[src/rtl/mul_issue_stage.sv]
// Two-stage issue/result wrapper around the combinational multiplier core.
// S1 holds operands driving the core; S2 holds the selected product word for writeback.
module mul_issue_stage #(
    parameter int unsigned TAG_W = 5
) (
    input  logic              clk,
    input  logic              rst_n,
    input  logic              flush_i,
    input  logic              req_valid_i,
    output logic              req_ready_o,
    input  logic [1:0]        req_op_i,
    input  logic [31:0]       req_rj_i,
    input  logic [31:0]       req_rk_i,
    input  logic [TAG_W-1:0]  req_tag_i,
    output logic              resp_valid_o,
    input  logic              resp_ready_i,
    output logic [31:0]       resp_data_o,
    output logic [TAG_W-1:0]  resp_tag_o,
    output logic              busy_o,
    output logic              mul_signed_o,
    output logic [31:0]       mul_x_o,
    output logic [31:0]       mul_y_o,
    input  logic [63:0]       mul_res_i
);

    localparam logic [1:0] OP_MULH_W  = 2'b01;
    localparam logic [1:0] OP_MULH_WU = 2'b10;

    logic              s1_valid;
    logic [1:0]        s1_op;
    logic [31:0]       s1_x;
    logic [31:0]       s1_y;
    logic [TAG_W-1:0]  s1_tag;

    logic              s2_valid;
    logic [31:0]       s2_data;
    logic [TAG_W-1:0]  s2_tag;

    logic              s2_free;
    logic              s1_adv;
    logic              accept;
    logic [31:0]       sel_word;

    // Handshake: ready never looks at req_valid_i, so no loop through issue.
    always_comb begin
        s2_free     = !s2_valid || resp_ready_i;
        s1_adv      = s1_valid && s2_free;
        req_ready_o = !flush_i && (!s1_valid || s2_free);
        accept      = req_valid_i && req_ready_o;
        sel_word    = ((s1_op == OP_MULH_W) || (s1_op == OP_MULH_WU))
                      ? mul_res_i[63:32] : mul_res_i[31:0];
    end

    always_ff @(posedge clk) begin
        if (!rst_n) begin
            s1_valid <= 1'b0;
            s1_op    <= 2'b00;
            s1_x     <= 32'd0;
            s1_y     <= 32'd0;
            s1_tag   <= TAG_W'(0);
            s2_valid <= 1'b0;
            s2_data  <= 32'd0;
            s2_tag   <= TAG_W'(0);
        end else if (flush_i) begin
            s1_valid <= 1'b0;
            s2_valid <= 1'b0;
        end else begin
            // S1 reloads on accept even while it advances into S2.
            if (accept) begin
                s1_valid <= 1'b1;
                s1_op    <= req_op_i;
                s1_x     <= req_rj_i;
                s1_y     <= req_rk_i;
                s1_tag   <= req_tag_i;
            end else if (s1_adv) begin
                s1_valid <= 1'b0;
            end

            if (s1_adv) begin
                s2_valid <= 1'b1;
                s2_data  <= sel_word;
                s2_tag   <= s1_tag;
            end else if (resp_ready_i) begin
                s2_valid <= 1'b0;
            end
        end
    end

    assign mul_x_o      = s1_x;
    assign mul_y_o      = s1_y;
    assign mul_signed_o = s1_valid && (s1_op != OP_MULH_WU);
    assign resp_valid_o = s2_valid;
    assign resp_data_o  = s2_data;
    assign resp_tag_o   = s2_tag;
    assign busy_o       = s1_valid || s2_valid;

endmodule
[config.mk]
export PLATFORM = asap7
export DESIGN_NAME = mul_issue_stage
export DESIGN_NICKNAME = d
export VERILOG_FILES = /design/src/rtl/mul_issue_stage.sv
export SDC_FILE = /design/constraint.sdc
export NUM_CORES = 1
export LEC_CHECK = 0
export BUFFER_PORTS_ARGS = -buffer_cell BUFx2_ASAP7_75t_R
export CAP_MARGIN = 20
export CORE_MARGIN = 3
export CORE_UTILIZATION = 30
export CORNER = TC
export DETAILED_ROUTE_END_ITERATION = 16
export PLACE_DENSITY = 0.55
export SYNTH_ARGS = -nofsm -noshare
export SYNTH_HDL_FRONTEND = slang
export SYNTH_SLANG_ARGS = --single-unit
[constraint.sdc]
# times in ps, capacitances in fF
create_clock -name clk -period 251 [get_ports clk]
set_input_delay 50.2 -clock clk [delete_from_list [all_inputs] [get_ports clk]]
set_output_delay 50.2 -clock clk [all_outputs]
set_load 5 [all_outputs]
==> impl_metrics.toml, run 1 <==
[worst_hold_path]
min_path_type = "in2reg"

[routing]
remaining_drc_errors = 0
num_vias = 5646
via_per_inst = 5.97
wl_m3_um = 830
wl_m4_um = 416
drt_wl_total_um = 2300
drt_iter0_markers = 152
wire_per_inst_um = 2.43
drt-m2-wl_um = 792
dr.pass1.iters = 4
postRouteAntennaNets = 0

[floorplan]
dieArea_um2 = 452
die_w_um = 21.3
rows = 55
coreArea_um2 = 226
io-pin-count = 245
die_h_um = 21.3
initial_core_util_pct = 30.9

[timing]
finalWorstSetupSlack_ps = -18.2
rsz0062_at_grt = "true"
final_max_slew_viol_count = 0
period_needed_ps = 269
period_share_pct = 107
skew_ps = 5.28
setup_viol = 19
relSlewSlack_pct = 73.9
tightest_slew_ps = 83.6
holdWs_ps = 6.61
timing.final.hold_violations = 0
max_freq_mhz = 3710

[worst_setup_path]
end_kind = "flop"
crit_path_max_incr_delay_ps = 64
worstPathArrival_ps = 326
critPathMaxFanout = 7
crit_required_ps = 308
crit_type = "reg2reg"
path_cells = "BUFx3 > BUFx6f > NOR2x2 > OR3x2 > BUFx6f > BUFx6f > BUFx12f > NAND2x1 > OA211x2"
cpMostUsedCell = "BUFx6f"
startpoint_type = "flop"
cpMaxStageDelayCell = "DFFHQNx1"

[final_layout]
fin_nets = 971
post-route-util_pct = 43.3
drive_above_1_share_pct = 57.1
final_area_um2 = 97.8
syn2layout_area_growth_pct = 40.1
diodes = 0

[synthesis]
synth_area_leaders = "DFFHQNx1 (46%), OA211x2 (18%), NAND2x1 (14%)"
synthSimpleGateAreaFrac_pct = 18.5
synth-seq-cells = 110
ys_seq_area_share_pct = 45.9
ys.warnings.count = 1
yosysMostFrequentCell = "INVx1"
yosys.area.top_type = "DFFHQNx1"
synth_top_area_share_pct = 45.9
synth_compound_area_share_pct = 22.5
ys_top_cells_by_count = "INVx1 (111), DFFHQNx1 (110), OA211x2 (109)"
synth_xor_area_share_pct = 0.459
yosys.area_share.adder_pct = 0
synthesis.area_um2 = 69.8
syn_nets = 695
async_flop_share_pct = 0
avgSynthCellArea_um2 = 0.126
ys_types = 17
synth_flop_cell = "DFFHQNx1"
synth_comb_area_leader = "compound AO/OA/AOI/OAI gates"
synthCells = 555

[power]
p_int_mw = 0.858
finalPower_mw = 1.22
power_density_nw_per_um2 = 12500
power.leakage_nw = 94.3
switching_share_pct = 29.6
ir_drop_mv = 2.93
p_sw_mw = 0.361
clkPwrFrac_pct = 29.5
power_frac_comb_pct = 23.7
seqPwrFrac_pct = 46.8

[outcome]
status = "finished, violations left"
violations = "negative setup slack"

[cts]
clkLatencyLatePin_ps = 69
cts_sinks = 110
cts-root-buf = "BUFx4"
cts_buffers = 9
cts_buffer_depth = 2
cts_tree = "done"
path_clk_slew_ps = 37
htree_levels = 3

[global_route]
grt_usage_pct = 5.73
grt_overflow = 0
grt_max_degree = 45
grt_pass1_vias = 5153
grt_pass1_wl_um = 3180

[placement]
place_congestion = 0.518
place_hpwl_um = 1800
placed_area_um2 = 90.0
numPortBuffers = 244

[flow_run]
drv_cap = 0
## cells in the final DEF (no fill, tap or decap), types with 2 or more instances in the layout
cell	n
BUFx4	10
DFFHQNx1	110
OA21x2	2
INVx1	109
OA211x2	109
AO21x1	32
BUFx24	2
BUFx4f	2
INVx5	2
NAND2x1	104
BUFx6f	27
NAND2x2	4
BUFx3	12
CKINVDCx6p67	2
BUFx12f	4
AND2x2	33
BUFx2	260
## final cells by class
| class | count | area (µm²) |
|---|---|---|
| Fill cell | 1185 | 128 |
| Sequential cell | 110 | 32.1 |
| Multi-Input combinational cell | 292 | 29.3 |
| Timing Repair Buffer | 307 | 25.5 |
| Inverter | 111 | 4.90 |
| Tap cell | 110 | 3.21 |
| Clock buffer | 11 | 1.79 |
| Clock inverter | 5 | 1.05 |
## metrics by stage
stage | setup slack, ps | setup TNS, ps | std cells
after CTS | -19.3 | -38.0 | 909
after detailed placement | -1.45 | -3.94 | 892
after floorplan | 10.5 | 0 | 555
after global routing | -28.8 | -513 | 946
final | -18.2 | -292 | 946
after global placement | 2.47 | 0 | 892
## layer usage
metal	up-vias	GRT usage, %	part of all wire (%)
M4	146	5.85	18
M5	2	3.96	11
M6	0	0	0
M7	-	0	0
M2	2814	10.7	34
M1	2323	-	-
M3	361	8.50	36
## state kept, by name (all words and copies together), names as in the netlist
name / count
mul_x_o: 32
s1_op: 2
resp_valid_o: 1
resp_data_o: 32
s1_tag: 5
mul_y_o: 32
s1_valid: 1
resp_tag_o: 5
## cells by family after synthesis
logic type | count (synthesis)
compound gates | 143
xor+xnor | 2
buf+inv | 153
flops | 110
simple gates | 147
## worst paths after layout
path	startpoint	slack, ps	cells past startpoint	to
min reg2reg	s1_tag[1]$_SDFFE_PN0P_	74	2	resp_tag_o[1]$_SDFFE_PN0P_
max	resp_valid_o$_SDFFE_PP0P_	-18	9	resp_data_o[4]$_SDFFE_PN0P_
min	req_rk_i[16]	7	2	mul_y_o[16]$_SDFFE_PN0P_
max reg2reg	resp_valid_o$_SDFFE_PP0P_	-18	9	resp_data_o[4]$_SDFFE_PN0P_
## power by group through the flow
stage	Combinational, mW	Clock [mW]	Sequential [mW]
after global placement	0.277	0	0.594
after floorplan	0.192	0	0.592
final	0.289	0.360	0.571
after global routing	0.304	0.383	0.573
after detailed placement	0.278	0	0.593
after CTS	0.280	0.370	0.571
## critical path, delay by kind of cell (launching register included)
family,cells,cell delay [ps]
AOI/OAI and AO/OA,1,27
buffers and inverters,5,105
DFF,1,64
and+or+nand+nor,3,57
## repair_timing
item                                   in CTS  in global routing
endpoints found under the hold margin       0                 20
pin swaps                                   1                 16
setup endpoints to repair                   4                 34
hold buffers                                0                 20
gates resized for setup                     9                 41
setup buffers                               1                  9
gates cloned                                0                  8
Note: power is estimated with default switching activity, not from simulation.
==> run 2, diff against run 1 <==
--- a/config.mk
+++ b/config.mk
@@ -8,10 +8,11 @@
 export BUFFER_PORTS_ARGS = -buffer_cell BUFx2_ASAP7_75t_R
 export CAP_MARGIN = 20
 export CORE_MARGIN = 3
-export CORE_UTILIZATION = 30
+export CORE_UTILIZATION = 35
 export CORNER = TC
+export CTS_CLUSTER_DIAMETER = 40
 export DETAILED_ROUTE_END_ITERATION = 16
-export PLACE_DENSITY = 0.55
+export PLACE_DENSITY = 0.62
 export SYNTH_ARGS = -nofsm -noshare
 export SYNTH_HDL_FRONTEND = slang
 export SYNTH_SLANG_ARGS = --single-unit
==> run 2 against run 1 <==
  * The flow still finishes with violations (negative setup slack)
  * Largest cell class unchanged
  * Total power decreased by 3.3%
  * Utilization is 8.1 points higher
  * Via count grew 0.30%
  * Die area fell by 10%
  * Sequential power grew 1%
  * Combinational power up 6%
  * Non-clock buffer count decreased by 17
  * Cell area rose by 1.9%
  * Hold slack improved by 1.0 ps
  * Clock skew shrank 2.0 ps
==> impl_metrics.toml, run 2 (synthesized netlist as in run 1, its figures left out) <==
[placement]
numPortBuffers = 244
place_congestion = 0.553
placed_area_um2 = 89.2
place_inst = 879
place_hpwl_um = 1760

[cts]
cts_buffer_depth = 2
cts-root-buf = "BUFx4"
cts_tree = "done"
cts_buffers = 9
clkLatencyLatePin_ps = 65
cts_sinks = 110
path_clk_slew_ps = 34
htree_levels = 3

[global_route]
grt_pass1_vias = 5417
grt_overflow = 0
gr-max-usage-layer = "M2"
grt_use_m3_pct = 9.91
grt_pass1_wl_um = 3140
grt_util_m2_pct = 10.6
grt_util_m4_pct = 6.64
grt_max_degree = 111
grt_usage_pct = 6.20

[timing]
relSlewSlack_pct = 30.4
timing.final.hold_violations = 0
setup_viol = 30
tns_ps = -86.4
rsz0062_at_grt = "true"
tightest_slew_ps = 223
max_freq_mhz = 3850
final_max_slew_viol_count = 0
period_needed_ps = 259
skew_ps = 3.31
finalWorstSetupSlack_ps = -8.42
holdWs_ps = 7.66
period_share_pct = 103

[outcome]
status = "finished, violations left"
violations = "negative setup slack"

[worst_setup_path]
crit_type = "reg2reg"
timing.critical_path.from = "resp_valid_o$_SDFFE_PP0P_"
crit_required_ps = 305
worstSetupEndpoint = "s1_tag[1]$_SDFFE_PN0P_"
end_kind = "flop"
reg2reg_from = "resp_valid_o$_SDFFE_PP0P_"
reg2reg_to = "s1_tag[1]$_SDFFE_PN0P_"
critPathMaxFanout = 6
startpoint_type = "flop"
reg2reg_slack_ps = -8
reg2reg_depth = 7
worstPathArrival_ps = 313

[floorplan]
io-pin-count = 245
die_w_um = 20.1
die_h_um = 20.1
rows = 51
dieArea_um2 = 405
initial_core_util_pct = 36.0
coreArea_um2 = 194

[final_layout]
final_area_um2 = 99.7
drive_above_1_share_pct = 61.5
final_cell_mix = "BUFx2 (242), INVx1 (109), OA211x2 (109)"
fill_cells = 969
diodes = 0
fin_nets = 955
layout_commonest_cell = "BUFx2"
instances_no_fill = 921
syn2layout_area_growth_pct = 42.7

[power]
power.leakage_nw = 98.3
ir_drop_mv = 4.42
power_density_nw_per_um2 = 11800

[routing]
num_vias = 5663
dr.pass1.iters = 4
drt_iter0_markers = 127
drt_wl_total_um = 2310
postRouteAntennaNets = 0
via_per_inst = 6.15
remaining_drc_errors = 0
wire_per_inst_um = 2.51

[flow_run]
drv_cap = 0

[worst_hold_path]
min_path_type = "in2reg"
## run 2: changes by cell type in the layout (fill, tap and decap cells not counted), sizes merged
cell / previous run / this run
XNOR2: 1 / 2
INV: 114 / 113
BUF: 318 / 303
CKINVDC: 2 / 0
## run 2: report_power, final
group	total, mW	switching, mW	internal (mW)
Sequential	0.577	0.0260	0.551
Combinational	0.305	0.147	0.157
Clock	0.298	0.165	0.132
## run 2: layer usage
layer	wire, µm	share of wire [%]
M7	0	0
M6	0	0
M5	236	10
M4	443	19
M3	894	39
M2	738	32
## run 2: what timing repair did
| item | in CTS | in global routing |
|---|---|---|
| setup endpoints to repair | 21 | 98 |
| setup buffers | 0 | 7 |
| pin swaps | 14 | 5 |
| resized for setup | 7 | 109 |
| gates cloned | 0 | 20 |
| hold buffers | 0 | 0 |
## run 2: metrics by stage
stage	util [%]	setup WS [ps]	power, mW
5_1_grt	51.4	-20.1	1.22
2_1_floorplan	-	10.5	0.783
3_5_place_dp	45.9	-1.68	0.866
6_report	51.4	-8.42	1.18
3_3_place_gp	45.9	1.52	0.863
4_1_cts	47.0	-11.1	1.15
## run 2: worst min-delay path by stage
stage / endpoint / slack, ps / startpoint / cells after the start
2_1_floorplan: s1_valid$_SDFFE_PP0P_ / 70 / req_valid_i / 1
3_3_place_gp: resp_tag_o[4]$_SDFFE_PN0P_ / 80 / s1_tag[4]$_SDFFE_PN0P_ / 2
3_5_place_dp: resp_tag_o[3]$_SDFFE_PN0P_ / 80 / s1_tag[3]$_SDFFE_PN0P_ / 2
4_1_cts: mul_y_o[25]$_SDFFE_PN0P_ / 7 / req_rk_i[25] / 2
5_1_grt: mul_y_o[22]$_SDFFE_PN0P_ / 2 / req_rk_i[22] / 2
6_report: mul_y_o[22]$_SDFFE_PN0P_ / 8 / req_rk_i[22] / 2
## run 2: layout make-up
cell class              count  area, µm²  share of cell area, %
well taps                 102       2.97                   2.98
clock inverters             2      0.146                  0.146
repair buffers            290       25.9                   26.0
multi-input cells         293       32.0                   32.1
inverters                 111       4.88                   4.90
clock buffers              13       1.71                   1.71
flip-flops and latches    110       32.1                   32.2
## run 2: critical path, stage by stage (launching register included)
cell	delay, ps
DFFHQNx1	67
NOR3x1	25
OR3x2	52
BUFx6f	25
BUFx12f	18
BUFx12f	19
NAND2x1	10
OA211x2	27
==> run 3, diff against run 2 <==
--- a/config.mk
+++ b/config.mk
@@ -12,7 +12,6 @@
 export CORNER = TC
 export CTS_CLUSTER_DIAMETER = 40
 export DETAILED_ROUTE_END_ITERATION = 16
-export PLACE_DENSITY = 0.62
 export SYNTH_ARGS = -nofsm -noshare
 export SYNTH_HDL_FRONTEND = slang
 export SYNTH_SLANG_ARGS = --single-unit
==> run 3 against run 2 <==
  * The flow still finishes with violations (negative setup slack)
  * First-iteration DRC count up 6.3%
  * Sequential power down 1%
  * Fmax down 1.2%
  * Sequential share of layout area up 1.8 points
  * Flip-flop and latch count unchanged
  * Clock skew up 1.3 ps
  * Clock power up 5%
  * Cell area down 5.4%
  * Die area unchanged
  * Global-route usage about the same
  * Clock-buffer cell count down 2
  * Final cell count down 2.0%
==> impl_metrics.toml, run 3 (synthesized netlist as in run 1, its figures left out) <==
[outcome]
status = "finished, violations left"
violations = "negative setup slack"

[timing]
timing.final.hold_violations = 0
tns_ps = -163
holdWs_ps = 7.73
max_freq_mhz = 3810
rsz0062_at_grt = "true"
skew_ps = 4.64
finalWorstSetupSlack_ps = -11.5
period_needed_ps = 262
period_share_pct = 105
tightest_slew_ps = 137
setup_viol = 25
relSlewSlack_pct = 57.3
final_max_slew_viol_count = 0

[worst_setup_path]
reg2reg_from = "s1_valid$_SDFFE_PP0P_"
reg2reg_slack_ps = -9
crit_type = "reg2out"
path_cells = "NOR3x1 > BUFx3 > NOR2x2 > BUFx6f"
reg2reg_to = "resp_data_o[18]$_SDFFE_PN0P_"
crit_path_max_incr_delay_ps = 69
worstPathArrival_ps = 212
end_kind = "output port"
reg2reg_depth = 7
critPathMaxFanout = 3
crit_required_ps = 201
cpMaxStageDelayCell = "DFFHQNx1"
startpoint_type = "flop"

[worst_hold_path]
hold_depth = 2
min_path_type = "in2reg"
hold_path_end = "mul_y_o[10]$_SDFFE_PN0P_"
hold_start = "req_rk_i[10]"

[routing]
drt_iter0_markers = 135
remaining_drc_errors = 0
via_per_inst = 6.20
postRouteAntennaNets = 0
dr.pass1.iters = 4
num_vias = 5603
wire_per_inst_um = 2.43
drt_wl_total_um = 2190

[floorplan]
dieArea_um2 = 405
die_w_um = 20.1
initial_core_util_pct = 36.0
die_h_um = 20.1
io-pin-count = 245
coreArea_um2 = 194
rows = 51

[global_route]
grt_usage_pct = 6.20
grt_use_m3_pct = 9.09
grt_overflow = 0
grt_pass1_vias = 5421
grt_max_degree = 111
grt_util_m4_pct = 6.76
gr-max-usage-layer = "M2"
grt_util_m2_pct = 11.3
grt_pass1_wl_um = 3150

[cts]
cts_tree = "done"
cts-root-buf = "BUFx4"
cts_buffer_depth = 2
cts_sinks = 110
cts_buffers = 9
path_clk_slew_ps = 34
clkLatencyLatePin_ps = 67
cts_hold_repair.buffers = 0
htree_levels = 3

[final_layout]
drive_above_1_share_pct = 55.1
diodes = 0
fill_cells = 1066
final_area_um2 = 94.3
post-route-util_pct = 48.6
fin_nets = 937
final_cell_mix = "BUFx2 (240), DFFHQNx1 (110), INVx1 (109), OA211x2 (109), NAND2x1 (105)"
layout_commonest_cell = "BUFx2"
syn2layout_area_growth_pct = 35.1

[placement]
place_congestion = 0.528
placed_area_um2 = 89.0
place_hpwl_um = 1750
numPortBuffers = 244

[power]
p_sw_mw = 0.341
clkPwrFrac_pct = 26.8
power_frac_comb_pct = 24.1
power.leakage_nw = 90.2
power_density_nw_per_um2 = 12300
ir_drop_mv = 3.97
p_int_mw = 0.823
switching_share_pct = 29.3
seqPwrFrac_pct = 49.1

[flow_run]
drv_cap = 0
-- run 3: cell types whose count changed in the layout (fill, tap and decap cells not counted), moves of 2 or more --
cell | before | now
BUFx4 | 14 | 9
DFFHQNx1 | 108 | 110
NAND2x1 | 60 | 105
BUFx2 | 242 | 240
BUFx12f | 17 | 10
INVx3 | 2 | 0
BUFx3 | 11 | 9
DFFHQNx2 | 2 | 0
NAND2x2 | 48 | 3
BUFx4f | 2 | 0
INVx5 | 0 | 3
-- run 3: stage by stage --
step	instances	setup slack [ps]	total power [mW]
final	903	-11.5	1.16
after global routing	903	-22.9	1.20
after CTS	895	-14.4	1.17
after detailed placement	878	3.41	0.866
after global placement	878	4.23	0.864
after floorplan	555	10.5	0.783
-- run 3: routing by layer --
| metal | part of all wire [%] | wire (µm) |
|---|---|---|
| M6 | 0 | 0 |
| M7 | 0 | 0 |
| M3 | 35 | 763 |
| M2 | 34 | 746 |
| M4 | 20 | 443 |
| M5 | 11 | 236 |
-- run 3: what timing repair did --
action	in CTS	in global routing
pin swaps	0	3
setup buffers	2	2
setup endpoints to repair	4	45
gates resized for setup	13	33
cloned	0	6
-- run 3: power groups by stage --
stage / Clock, mW / Sequential [mW] / Combinational [mW]
final: 0.312 / 0.571 / 0.280
after global routing: 0.333 / 0.573 / 0.295
after CTS: 0.318 / 0.571 / 0.276
after detailed placement: 0 / 0.593 / 0.272
after global placement: 0 / 0.593 / 0.270
after floorplan: 0 / 0.592 / 0.192
-- run 3: cell type report --
cell class | instances | area, µm² | share of cell area, %
Clock buffer | 11 | 1.56 | 1.65
Clock inverter | 4 | 0.627 | 0.665
Inverter | 111 | 4.88 | 5.18
Multi-Input combinational cell | 292 | 29.2 | 31.0
Sequential cell | 110 | 32.1 | 34.0
Tap cell | 102 | 2.97 | 3.15
Timing Repair Buffer | 273 | 23.0 | 24.4
-- run 3: how the worst max path moves through the flow --
stage                                    startpoint                           end  slack [ps]  cells after the start
final                     resp_valid_o$_SDFFE_PP0P_                   req_ready_o         -11                      4
after global routing      resp_valid_o$_SDFFE_PP0P_                   req_ready_o         -23                      4
after CTS                 resp_valid_o$_SDFFE_PP0P_                   req_ready_o         -14                      4
after detailed placement               resp_ready_i      mul_x_o[29]$_SDFFE_PN0P_           3                      7
after global placement    resp_valid_o$_SDFFE_PP0P_  resp_data_o[12]$_SDFFE_PN0P_           4                      5
after floorplan           resp_valid_o$_SDFFE_PP0P_       mul_x_o[2]$_SDFFE_PN0P_          10                      7
-- run 3: worst max-delay path, delay by kind of cell, from the launching register on --
kind | cells | cell delay (ps)
simple gates | 2 | 32
flops | 1 | 69
buf+inv | 2 | 44
